## config.mk

```make
export PLATFORM = asap7
export DESIGN_NAME = dram_controller
export DESIGN_NICKNAME = d
export VERILOG_FILES = /design/src/rtl/dram_controller.sv
export SDC_FILE = /design/constraint.sdc
export NUM_CORES = 1
export LEC_CHECK = 0
export BUFFER_PORTS_ARGS = -buffer_cell BUFx2_ASAP7_75t_R
export CORE_UTILIZATION = 61
export CORNER = TC
export CTS_BUF_LIST = BUFx4_ASAP7_75t_R
export DETAILED_ROUTE_END_ITERATION = 12
export PLACE_DENSITY = 0.84
export SLEW_MARGIN = 15
export SYNTH_ARGS = -nofsm -noshare
export SYNTH_HDL_FRONTEND = slang
export SYNTH_SLANG_ARGS = --single-unit
```

## constraint.sdc

```tcl
# times in ps, capacitances in fF
create_clock -name BCLK -period 400 [get_ports BCLK]
set_input_delay 60 -clock BCLK [delete_from_list [all_inputs] [get_ports BCLK]]
set_output_delay 60 -clock BCLK [all_outputs]
set_load 5 [all_outputs]
```

## src/rtl/dram_controller.sv

```systemverilog
// FPM DRAM controller for 68040 bus cycles: row/column sequencing, single and
// 4-beat line transfers, and a CAS-before-RAS refresh engine sharing the array.
module dram_controller #(
  parameter int unsigned ROW_W            = 11,
  parameter int unsigned COL_W            = 11,
  parameter int unsigned T_RCD            = 2,
  parameter int unsigned T_CAS            = 2,
  parameter int unsigned T_RP             = 2,
  parameter int unsigned T_RAS_REF        = 4,
  parameter int unsigned REFRESH_INTERVAL = 390
) (
  input  logic                   BCLK,
  input  logic                   RESET,
  input  logic                   nTS,
  input  logic                   dramsel,
  input  logic                   RnW,
  input  logic [1:0]             SIZ,
  input  logic [3:0]             BE,
  input  logic [ROW_W+COL_W-1:0] ADDR,
  output logic [ROW_W-1:0]       MA,
  output logic                   nRAS,
  output logic [3:0]             nCAS,
  output logic                   nWE,
  output logic                   nTA,
  output logic                   busy
);

  localparam int unsigned AddrW = ROW_W + COL_W;
  localparam int unsigned MaxA  = (T_RCD > T_CAS) ? T_RCD : T_CAS;
  localparam int unsigned MaxB  = (T_RP > T_RAS_REF) ? T_RP : T_RAS_REF;
  localparam int unsigned MaxT  = (MaxA > MaxB) ? MaxA : MaxB;
  localparam int unsigned CntW  = $clog2(MaxT + 1);
  localparam int unsigned RefW  = $clog2(REFRESH_INTERVAL);

  typedef enum logic [2:0] {
    StIdle, StRow, StCol, StCpre, StPre, StRefCas, StRefRas, StRefPre
  } state_e;

  state_e            state_q, state_d;
  logic [CntW-1:0]   cnt_q, cnt_d;
  logic [1:0]        beat_q, beat_d;
  logic [RefW-1:0]   ref_cnt_q, ref_cnt_d;
  logic              ref_pending_q, ref_pending_d;
  logic              req_pending_q, req_pending_d;

  // Pending request (captured on every decoded nTS)
  logic              p_rnw_q, p_rnw_d;
  logic              p_line_q, p_line_d;
  logic [3:0]        p_be_q, p_be_d;
  logic [AddrW-1:0]  p_addr_q, p_addr_d;

  // Active request (loaded on entry to ROW, stable for the whole cycle)
  logic              a_rnw_q, a_rnw_d;
  logic              a_line_q, a_line_d;
  logic [3:0]        a_be_q, a_be_d;
  logic [ROW_W-1:0]  a_row_q, a_row_d;
  logic [COL_W-1:0]  a_col_q, a_col_d;

  logic [ROW_W-1:0]  ma_q, ma_d;
  logic              nras_q, nras_d;
  logic [3:0]        ncas_q, ncas_d;
  logic              nwe_q, nwe_d;
  logic              nta_q, nta_d;
  logic              busy_q, busy_d;

  logic cap, ref_exp, enter_row, enter_ref, take_live;

  assign cap     = !nTS && dramsel;
  assign ref_exp = (ref_cnt_q == '0);

  // Refresh timer and request capture bookkeeping
  always_comb begin
    ref_cnt_d = ref_exp ? RefW'(REFRESH_INTERVAL - 1) : ref_cnt_q - 1'b1;
    // Consuming the refresh in IDLE also covers an expiry on that same edge
    if (enter_ref)    ref_pending_d = 1'b0;
    else if (ref_exp) ref_pending_d = 1'b1;
    else              ref_pending_d = ref_pending_q;

    p_rnw_d  = p_rnw_q;
    p_line_d = p_line_q;
    p_be_d   = p_be_q;
    p_addr_d = p_addr_q;
    if (cap) begin
      p_rnw_d  = RnW;
      p_line_d = (SIZ == 2'b11);
      p_be_d   = BE;
      p_addr_d = ADDR;
    end
    // A live request taken straight from IDLE is consumed, not left pending
    if (cap && !(enter_row && take_live)) req_pending_d = 1'b1;
    else if (enter_row)                   req_pending_d = 1'b0;
    else                                  req_pending_d = req_pending_q;
  end

  // Main sequencer: next state, dwell counter, beat and column walk
  always_comb begin
    state_d   = state_q;
    cnt_d     = cnt_q;
    beat_d    = beat_q;
    a_rnw_d   = a_rnw_q;
    a_line_d  = a_line_q;
    a_be_d    = a_be_q;
    a_row_d   = a_row_q;
    a_col_d   = a_col_q;
    enter_row = 1'b0;
    enter_ref = 1'b0;
    take_live = !req_pending_q;
    unique case (state_q)
      StIdle: begin
        if (ref_pending_q || ref_exp) begin
          state_d   = StRefCas;
          cnt_d     = '0;
          enter_ref = 1'b1;
        end else if (req_pending_q || cap) begin
          state_d   = StRow;
          cnt_d     = CntW'(T_RCD - 1);
          beat_d    = 2'd0;
          enter_row = 1'b1;
          if (take_live) begin
            a_rnw_d  = RnW;
            a_line_d = (SIZ == 2'b11);
            a_be_d   = BE;
            a_row_d  = ADDR[AddrW-1:COL_W];
            a_col_d  = ADDR[COL_W-1:0];
          end else begin
            a_rnw_d  = p_rnw_q;
            a_line_d = p_line_q;
            a_be_d   = p_be_q;
            a_row_d  = p_addr_q[AddrW-1:COL_W];
            a_col_d  = p_addr_q[COL_W-1:0];
          end
        end
      end
      StRow: begin
        if (cnt_q == '0) begin
          state_d = StCol;
          cnt_d   = CntW'(T_CAS - 1);
        end else begin
          cnt_d = cnt_q - 1'b1;
        end
      end
      StCol: begin
        if (cnt_q != '0) begin
          cnt_d = cnt_q - 1'b1;
        end else if (a_line_q && beat_q != 2'd3) begin
          state_d = StCpre;
          cnt_d   = '0;
        end else begin
          state_d = StPre;
          cnt_d   = CntW'(T_RP - 1);
        end
      end
      StCpre: begin
        // Line bursts wrap within the aligned 4-longword line
        state_d      = StCol;
        cnt_d        = CntW'(T_CAS - 1);
        beat_d       = beat_q + 2'd1;
        a_col_d[1:0] = a_col_q[1:0] + 2'd1;
      end
      StPre: begin
        if (cnt_q == '0) state_d = StIdle;
        else             cnt_d   = cnt_q - 1'b1;
      end
      StRefCas: begin
        state_d = StRefRas;
        cnt_d   = CntW'(T_RAS_REF - 1);
      end
      StRefRas: begin
        if (cnt_q == '0) begin
          state_d = StRefPre;
          cnt_d   = CntW'(T_RP - 1);
        end else begin
          cnt_d = cnt_q - 1'b1;
        end
      end
      StRefPre: begin
        if (cnt_q == '0) state_d = StIdle;
        else             cnt_d   = cnt_q - 1'b1;
      end
      default: state_d = StIdle;
    endcase
  end

  // Output decode from next state so the DRAM strobes come straight off flops
  always_comb begin
    ma_d   = ma_q;
    nras_d = 1'b1;
    ncas_d = 4'hF;
    nwe_d  = 1'b1;
    nta_d  = 1'b1;
    busy_d = (state_d != StIdle);
    unique case (state_d)
      StRow: begin
        ma_d   = a_row_d;
        nras_d = 1'b0;
      end
      StCol: begin
        ma_d   = ROW_W'(a_col_d);
        nras_d = 1'b0;
        ncas_d = (a_rnw_d || a_line_d) ? 4'h0 : ~a_be_d;
        nwe_d  = a_rnw_d;
        nta_d  = (cnt_d != '0);
      end
      StCpre: begin
        ma_d   = ROW_W'(a_col_d);
        nras_d = 1'b0;
        nwe_d  = a_rnw_d;
      end
      StRefCas: ncas_d = 4'h0;
      StRefRas: begin
        ncas_d = 4'h0;
        nras_d = 1'b0;
      end
      StIdle, StPre, StRefPre: ;
      default: ;
    endcase
  end

  // State, request and refresh registers
  always_ff @(posedge BCLK) begin
    if (RESET) begin
      state_q       <= StIdle;
      cnt_q         <= '0;
      beat_q        <= 2'd0;
      ref_cnt_q     <= RefW'(REFRESH_INTERVAL - 1);
      ref_pending_q <= 1'b0;
      req_pending_q <= 1'b0;
      p_rnw_q       <= 1'b1;
      p_line_q      <= 1'b0;
      p_be_q        <= 4'h0;
      p_addr_q      <= '0;
      a_rnw_q       <= 1'b1;
      a_line_q      <= 1'b0;
      a_be_q        <= 4'h0;
      a_row_q       <= '0;
      a_col_q       <= '0;
    end else begin
      state_q       <= state_d;
      cnt_q         <= cnt_d;
      beat_q        <= beat_d;
      ref_cnt_q     <= ref_cnt_d;
      ref_pending_q <= ref_pending_d;
      req_pending_q <= req_pending_d;
      p_rnw_q       <= p_rnw_d;
      p_line_q      <= p_line_d;
      p_be_q        <= p_be_d;
      p_addr_q      <= p_addr_d;
      a_rnw_q       <= a_rnw_d;
      a_line_q      <= a_line_d;
      a_be_q        <= a_be_d;
      a_row_q       <= a_row_d;
      a_col_q       <= a_col_d;
    end
  end

  // Registered DRAM and bus outputs
  always_ff @(posedge BCLK) begin
    if (RESET) begin
      ma_q   <= '0;
      nras_q <= 1'b1;
      ncas_q <= 4'hF;
      nwe_q  <= 1'b1;
      nta_q  <= 1'b1;
      busy_q <= 1'b0;
    end else begin
      ma_q   <= ma_d;
      nras_q <= nras_d;
      ncas_q <= ncas_d;
      nwe_q  <= nwe_d;
      nta_q  <= nta_d;
      busy_q <= busy_d;
    end
  end

  assign MA   = ma_q;
  assign nRAS = nras_q;
  assign nCAS = ncas_q;
  assign nWE  = nwe_q;
  assign nTA  = nta_q;
  assign busy = busy_q;

endmodule

```

==> results of run 1 <==
[cells in the final DEF (no fill, tap or decap), types with 3 or more instances in the layout]
cell type,instances
AO222x2,3
NAND2x1,63
OAI21x1,10
OA21x2,9
BUFx2,51
INVx1,47
AOI21x1,9
BUFx3,13
OR2x2,7
OA211x2,48
AOI211x1,8
NAND3x1,8
OR3x1,14
AO21x1,26
AND3x1,9
AO221x1,5
XNOR2x2,5
BUFx4,10
AND2x2,20
DFFHQNx1,94
NOR2x1,28
INVx2,4
NOR3x1,7
OR4x1,17
OA31x2,5
AND4x1,5
[state kept, by name (all words and copies together) (netlist names), 2 cells and up]
register,cells
a_col_q,11
nCAS,4
ref_cnt_q,9
beat_q,2
p_addr_q,22
a_be_q,4
state_q,3
a_row_q,11
cnt_q,3
MA,11
p_be_q,4
[report_power, final]
part           leakage (uW)  total, uW  internal (uW)  switching, uW
clock               0.00171        147           51.4           95.3
combinational        0.0393        140           62.3           78.0
sequential           0.0209        322            309           12.8
total                0.0620        609            423            186
[cells by family (layout without fill, tap and decap cells)]
| family | count (synthesis) | after routing | share of synthesized area |
|---|---|---|---|
| and+or+nand+nor | 181 | 181 | 0.258 |
| AOI/OAI and AO/OA | 130 | 130 | 0.236 |
| DFF | 94 | 94 | 0.407 |
| buffers and inverters | 90 | 130 | 0.0833 |
| xor gates and xnor gates | 6 | 6 | 0.0143 |
| adders and majority gates | 1 | 1 | 0.00195 |
[how the worst max path moves through the flow]
stage / cells past startpoint / slack [ps] / endpoint / startpoint
finish: 7 / 39 / MA[7]$_SDFFE_PP0P_ / state_q[1]$_SDFF_PP0_
global route: 6 / 28 / MA[7]$_SDFFE_PP0P_ / state_q[1]$_SDFF_PP0_
CTS: 6 / 46 / MA[7]$_SDFFE_PP0P_ / state_q[1]$_SDFF_PP0_
detailed placement: 8 / 44 / MA[7]$_SDFFE_PP0P_ / nTS
global placement: 8 / 50 / MA[10]$_SDFFE_PP0P_ / nTS
floorplan: 8 / 77 / nCAS[3]$_SDFF_PP1_ / state_q[0]$_SDFF_PP0_
[cell type report]
class	instances	share of cell area
clock buffers	10	0.0140
clock inverters	6	0.00642
inverters	48	0.0291
multi-input cells	318	0.472
flip-flops and latches	94	0.377
well taps	76	0.0305
repair buffers	66	0.0708
[stage by stage]
step	instance area [um2]	total power, uW	util	worst slack (ps)	hold slack, ps
3_3_place_gp	71.2	471	0.663	50.4	56.9
2_1_floorplan	67.4	452	-	76.8	55.0
3_5_place_dp	71.2	473	0.663	43.6	56.8
4_1_cts	72.7	610	0.677	46.4	22.7
5_1_grt	72.7	625	0.677	28.2	20.0
6_report	72.7	609	0.677	38.7	23.3
[routing by layer]
metal / GRT usage / up-vias
M1: - / 1801
M2: 0.233 / 2404
M3: 0.187 / 276
M4: 0.0232 / 39
M5: 0.0312 / 0
M6: 0 / 0
M7: 0 / -
==> results.md, run 1 <==
- Most frequent cell after synthesis: DFFHQNx1
- GRT Util Overall: 0.0970
- Max Buffers Root-to-Sink: 2
- Gpl congestion: 0.560
- Vias in the first global route: 4184
- Net Count, Synth: 535
- Dpl cells: 602
- Slew Limit Fails: 0
- Max-cap violations: 0
- Via-per-instance ratio: 7.31
- Die Area: 156 um2
- Post-CTS Setup Inserts: 0
- Clock transition at path regs: 31 ps
- Vias: 4520
- Grt ovf: 0
- Clk Latency, worst-skew pair: 65 ps
- R2r endpoint: MA[7]$_SDFFE_PP0P_
- Crit path DAT: 413 ps
- HP Start: BE[0]
- Area share of the largest cell type after synthesis: 0.407
- Worst slew pin tran: 188 ps
- RSZ-0062 raised after global routing: false
- Die H: 12.5 um
- Ys async rst share: 0
- Drt first pass iters: 4
- Uppermost layer routed: M5
- Crit share post-route: 0.903
- Final ANT Viol Nets: 0
- Seq/Total Area, Yosys: 0.407
- Status: completed
- Area leader, netlist: DFFHQNx1
- Worst min path class: primary input to flop
- CP bufs+invs: 2
- DRC: 0
- Wire per inst: 1.94 um
- Non-Filler Instances: 618
- # setup viols final: 0
- CTS Sinks: 94
- Post-synth top flop: DFFHQNx1
- CP peak stage delay: 57 ps
- R2R Setup Slk: 39 ps
- DP HPWL: 880 um
- Synth Area per Inst: 0.134 um2
- Initial DRC count: 120
- Antenna Cells: 0
- Cell breakdown of the critical path: INVx1 -> OR3x1 -> NOR3x1 -> BUFx6f -> OA211x2 -> AOI211x1 -> AO222x2
- Setup Skew: 5.30 ps
- Fmax: 2.77 GHz
- Worst VDD drop: 3.11 mV
- Synth area leaders: DFFHQNx1, OA211x2, NAND2x1
- Synthesis Warnings: 1
- CTS Buf Count: 9
- WL M4: 109 um
- Layout area overhead: 7.94%
- Fin Setup TNS: 0 ps
- Synth Register Bits: 94
- CP endpoint kind: flop
- Fin nets: 570
- Slowest-stage cell, CP: DFFHQNx1
- Core Region: 107 um2
- CTS Hold Bufs: 0
- Min cycle time layout: 361 ps
- Worst R2R Start: state_q[1]$_SDFF_PP0_
- Netlist cell types: 37
- Max FO, Critical Path: 20
- Share of cells above drive strength 1: 0.345
- Port Buffers: 51
- Startpoint Class: flop
- Multi-input gate area: 34.4 um2
- Hold path endpoint: p_be_q[0]$_SDFFE_PP0P_
- H-tree Lvls: 3
- DRT M2 WL: 475 um
- Post-synth top cells: DFFHQNx1, NAND2x1, OA211x2
- Die W: 12.5 um
- Clock Root Buffer: BUFx4
- Post_cts resized: 0
- Lkg Pwr: 0.0620 uW
- Pin count of the biggest net entering global routing: 44
- Top cell family by delay on the critical path: simple AND/OR/NAND/NOR gates
- Mapped Area: 67.4 um2
- Initial Util: 0.627
- Post-Synthesis Cells: 502
- Worst EP required: 452 ps
- R2r worst-path depth: 7
- WL final: 1200 um
- WHS Path Cells: 2
- Rel. slew slack: 0.412
- I/O Pins: 52
- Placement Rows: 38
- Register area: 27.4 um2
- CTS tree: built
- FILL cells: 533
- First-pass GRT wire length: 1960 um
- Setup CP Type: flop to flop
- Power Density: 8370 nW/um2
- Final Hold Fails: 0
- WL M3: 574 um
No activity file was read; power rests on OpenSTA's default activity.
==> inputs of run 2 (changes only) <==
SETUP_SLACK_MARGIN = 50.0   (was unset)
==> run 2 against run 1 <==
Effect of this change:
- first-iteration DRC count down 4.2%
- die area stayed put
- hold slack about the same
==> results.md, run 2 (same netlist as run 1, synthesis figures left out) <==
- Status: completed
- # setup viols final: 0 (unchanged)
- Min cycle time layout: 344 ps (-17.1 ps)
- RSZ-0062 raised after global routing: false
- Power Density: 8350 nW/um2 (-0.29%)
- Layout area overhead: 8.89%
- Final Core Density: 0.683 (+0.00597)
- Final Cell Area: 73.4 um2 (+0.88%)
- Register bank with the most flops: p_addr_q
- Setup Skew: 5.31 ps (+0.0117 ps)
- Clock Root Buffer: BUFx4
- H-tree Lvls: 3 (unchanged)
- Crit path DAT: 395 ps (-18 ps)
- Multi-input gate area: 34.5 um2 (+0.42%)
- Max Buffers Root-to-Sink: 2 (unchanged)
- Vias in the first global route: 4197 (+0.31%)
- Final Hold Fails: 0 (unchanged)
- Worst slew pin tran: 188 ps (+0.0438 ps)
- PnR Total Power: 612 uW (+0.59%)
- Crit share post-route: 0.860 (-0.0427)
- Die Area: 156 um2 (unchanged)
- Share of cells above drive strength 1: 0.355 (+0.00964)
- Placement Rows: 38 (unchanged)
- Die W: 12.5 um (unchanged)
- DP HPWL: 880 um (unchanged)
- Final Worst Setup Slack: 55.8 ps (+17.1 ps)
- Worst EP required: 451 ps (about the same)
- Worst VDD drop: 3.11 mV (about the same)
- Gpl congestion: 0.560 (unchanged)
- Pin count of the biggest net entering global routing: 44 (unchanged)
- First-pass GRT wire length: 1980 um (+0.87%)
- DRT M2 WL: 479 um (+0.84%)
- DRC: 0 (unchanged)
- Slew Limit Fails: 0 (unchanged)
- Fin Setup TNS: 0 ps (unchanged)
- WL M3: 581 um (+1.2%)
- Placed cell area: 71.2 um2 (unchanged)
- CTS Buf Count: 9 (unchanged)
- Fin nets: 575 (+0.88%)
- Rel. slew slack: 0.412 (about the same)
- Setup CP Type: flop to flop
- Lkg Pwr: 0.0630 uW (+1.6%)
- WL final: 1210 um (+0.75%)
- Initial DRC count: 115 (-4.2%)
- Drt first pass iters: 3 (-1)
- CTS Hold Bufs: 0 (unchanged)
- Grt ovf: 0 (unchanged)
- Max FO, Critical Path: 18 (-10%)
- GRT Util Overall: 0.0977 (+0.000690)
- Post-Place Worst Slack: 43.6 ps (unchanged)
- Vias: 4564 (+0.97%)
- FILL cells: 527 (-1.1%)
- Fmax: 2.91 GHz (+5.0%)
- Clk Latency, worst-skew pair: 65 ps (about the same)
- Core Region: 107 um2 (unchanged)
- Die H: 12.5 um (unchanged)
- I/O Pins: 52 (unchanged)
- Max reg flops: 22 (unchanged)
- Worst min path class: primary input to flop
- Register area: 27.4 um2 (unchanged)
- CTS tree: built
- Final ANT Viol Nets: 0 (unchanged)
- CTS Sinks: 94 (unchanged)
- Most common cell after layout, fill and taps aside: DFFHQNx1
- Initial Util: 0.627 (unchanged)
- WL M4: 105 um (-3.7%)
- Via-per-instance ratio: 7.33 (+0.16%)
- Max-cap violations: 0 (unchanged)
- Wire per inst: 1.94 um (about the same)
- CP endpoint kind: flop
- Clock transition at path regs: 31 ps (about the same)
- Port Buffers: 51 (unchanged)
- Startpoint Class: flop
- Most frequent cells in the layout: DFFHQNx1, NAND2x1, BUFx2, OA211x2, INVx1
- Antenna Cells: 0 (unchanged)
==> run 2: per-stage QoR <==
step / hold WS, ps / std cells
detailed placement: 56.8 / 602
finish: 23.2 / 623
floorplan: 55.0 / 502
global placement: 56.9 / 602
global route: 20.0 / 623
CTS: 22.7 / 621
==> run 2: final cells by class <==
class	instances	share of cell area
sequential	94	0.374
clock inverter	6	0.00636
timing repair buffer	71	0.0769
multi-input combinational	318	0.470
tap	76	0.0302
clock buffer	10	0.0139
inverter	48	0.0288
==> run 2: worst max-delay path, cell delays in order, from the launching register on <==
cell and delay [ps]:
DFFHQNx1 65, AND4x1 31, AO31x2 33, BUFx3 40, OR3x4 72, AND2x2 34
OR3x1 34, NAND3x1 15
==> run 2: layer usage <==
layer | up-vias | global-route usage | share of wire
M1 | 1810 | - | -
M2 | 2451 | 0.235 | 0.40
M3 | 264 | 0.189 | 0.48
M4 | 39 | 0.0232 | 0.087
M5 | 0 | 0.0312 | 0.032
M6 | 0 | 0 | 0
M7 | - | 0 | 0
==> run 2: power breakdown <==
part | leakage, uW | switching [uW] | internal [uW]
Combinational | 0.0403 | 79.1 | 64.9
Clock | 0.00171 | 95.3 | 51.4
Sequential | 0.0209 | 12.7 | 309
==> run 2: worst paths after layout <==
| kind | cells past startpoint | slack [ps] | startpoint | endpoint |
|---|---|---|---|---|
| max | 7 | 56 | ref_cnt_q[5]$_SDFF_PP0_ | MA[5]$_SDFFE_PP0P_ |
| min | 2 | 23 | BE[0] | p_be_q[0]$_SDFFE_PP0P_ |
| max reg2reg | 7 | 56 | ref_cnt_q[5]$_SDFF_PP0_ | MA[5]$_SDFFE_PP0P_ |
| min reg2reg | 1 | 57 | a_row_q[10]$_SDFF_PP0_ | a_row_q[10]$_SDFF_PP0_ |
==> run 2: timing repair <==
action                     4_1_cts  5_1_grt
setup buffers                    3        2
setup endpoints to repair        4        7
pin swaps                        1        0
resized for setup                1        1
==> inputs of run 3 (changes only) <==
RECOVER_POWER = 100   (was unset)
==> run 3 against run 2 <==
Effect of this change:
- power fell by 0.24%
- combinational power hardly changed
- cell count stayed put
- count of clock-buffer cells in the layout stayed put
- critical path depth unchanged
- final area is 0.54% lower
- flip-flop and latch count unchanged
- first-iteration DRC count is 6.1% lower
- wire length increased by 0.25%
- die area did not move
- highest routed layer unchanged
==> results.md, run 3 (same netlist as run 1, synthesis figures left out) <==
- Clk Latency, worst-skew pair: 65 ps (about the same)
- Slew Limit Fails: 0 (unchanged)
- Final ANT Viol Nets: 0 (unchanged)
- Via-per-instance ratio: 7.40 (+0.99%)
- Final Core Density: 0.679 (-0.00366)
- GRT Util Overall: 0.0977 (unchanged)
- DP HPWL: 880 um (unchanged)
- Max reg flops: 22 (unchanged)
- Clock transition at path regs: 31 ps (about the same)
- Min cycle time layout: 365 ps (+20.5 ps)
- Initial DRC count: 108 (-6.1%)
- Dpl cells: 602 (unchanged)
- Hold_ws: 23.2 ps (-0.0502 ps)
- Final Hold Fails: 0 (unchanged)
- Die Area: 156 um2 (unchanged)
- Pin count of the biggest net entering global routing: 44 (unchanged)
- I/O Pins: 52 (unchanged)
- Startpoint Class: flop
- Die H: 12.5 um (unchanged)
- CP bufs+invs: 1 (unchanged)
- Register bank with the most flops: p_addr_q
- Max FO, Critical Path: 20 (+2)
- Worst VDD drop: 3.12 mV (+0.54%)
- CTS Sinks: 94 (unchanged)
- CP Depth: 7 (unchanged)
- Max-cap violations: 0 (unchanged)
- First-pass GRT wire length: 1980 um (unchanged)
- DRC: 0 (unchanged)
- Gpl congestion: 0.560 (unchanged)
- Fmax: 2.74 GHz (-5.6%)
- Setup Skew: 5.25 ps (-0.0674 ps)
- Cell breakdown of the critical path: AND4x1 -> AO31x2 -> NOR3x1 -> BUFx2 -> OA211x2 -> AOI211x1 -> AO222x2
- Initial Util: 0.627 (unchanged)
- Power Density: 8370 nW/um2 (+0.30%)
- Lkg Pwr: 0.0622 uW (-1.2%)
- Top cell family by delay on the critical path: compound AO/OA/AOI/OAI gates
- Worst min path class: primary input to flop
- Crit path DAT: 417 ps (+22 ps)
- Crit share post-route: 0.912 (+0.0513)
- Share of cells above drive strength 1: 0.353 (-0.00183)
- Non-Filler Instances: 623 (unchanged)
- Vias: 4609 (+0.99%)
- CTS Buf Count: 9 (unchanged)
- Die W: 12.5 um (unchanged)
- Fin nets: 575 (unchanged)
- Status: completed
- WL final: 1210 um (+0.25%)
- Most common cell after layout, fill and taps aside: DFFHQNx1
- WHS Path Cells: 2 (unchanged)
- Setup CP Type: flop to flop
- Drt first pass iters: 4 (+1)
- CTS tree: built
- # setup viols final: 0 (unchanged)
- H-tree Lvls: 3 (unchanged)
- Worst EP required: 452 ps (about the same)
- PnR Total Power: 611 uW (-0.24%)
- Core Region: 107 um2 (unchanged)
- R2r worst-path depth: 7 (unchanged)
- Slowest-stage cell, CP: DFFHQNx1
- RSZ-0062 raised after global routing: false
- Vias in the first global route: 4197 (unchanged)
- Worst slew pin tran: 200 ps (+11.9 ps)
- Max Buffers Root-to-Sink: 2 (unchanged)
- CP peak stage delay: 66 ps (-7 ps)
- CP endpoint kind: flop
- R2R Setup Slk: 35 ps (-21 ps)
- Port Buffers: 51 (unchanged)
- Wire per inst: 1.94 um (+0.25%)
- Placement Rows: 38 (unchanged)
- Fin Setup TNS: 0 ps (unchanged)
- Layout area overhead: 8.31%
- Most frequent cells in the layout: DFFHQNx1, NAND2x1, BUFx2, OA211x2, INVx1
- Antenna Cells: 0 (unchanged)
- Rel. slew slack: 0.375 (-0.0371)
- Grt ovf: 0 (unchanged)
- Clock Root Buffer: BUFx4
-- run 3: layout make-up --
type,count,area (um2)
sequential,94,27.4
inverter,48,2.11
tap,76,2.22
timing repair buffer,71,5.38
fill,534,34.5
multi-input combinational,318,34.4
clock buffer,10,1.02
clock inverter,6,0.467
-- run 3: final timing paths --
check                                               to                    start
worst min-delay path            p_be_q[0]$_SDFFE_PP0P_                    BE[0]
worst max register to register      MA[7]$_SDFFE_PP0P_  ref_cnt_q[5]$_SDFF_PP0_
worst max-delay path                MA[7]$_SDFFE_PP0P_  ref_cnt_q[5]$_SDFF_PP0_
worst min register to register  a_row_q[10]$_SDFF_PP0_   a_row_q[10]$_SDFF_PP0_
-- run 3: what timing repair did --
action / 4_1_cts / 5_1_grt
setup buffers: 3 / 2
hold buffers: 0 / 0
gates resized for setup: 1 / 1
endpoints found under the hold margin: 0 / 0
pin swaps: 1 / 0
setup endpoints to repair: 4 / 7
-- run 3: stage by stage --
step,instance area (um2),setup slack [ps]
final,73.0,35.3
after global routing,73.0,27.0
after CTS,73.2,52.3
after detailed placement,71.2,43.6
after global placement,71.2,50.4
after floorplan,67.4,76.8
-- run 3: metal layers --
metal	up-vias	global-route usage	wire length [um]
M7	-	0	0
M6	0	0	0
M5	0	0.0312	40
M4	40	0.0232	114
M3	297	0.189	582
M2	2461	0.235	472
M1	1811	-	-
-- run 3: power by group --
group	internal, uW	switching, uW
combinational	63.7	78.6
clock	51.4	95.6
sequential	309	12.7
total	424	187
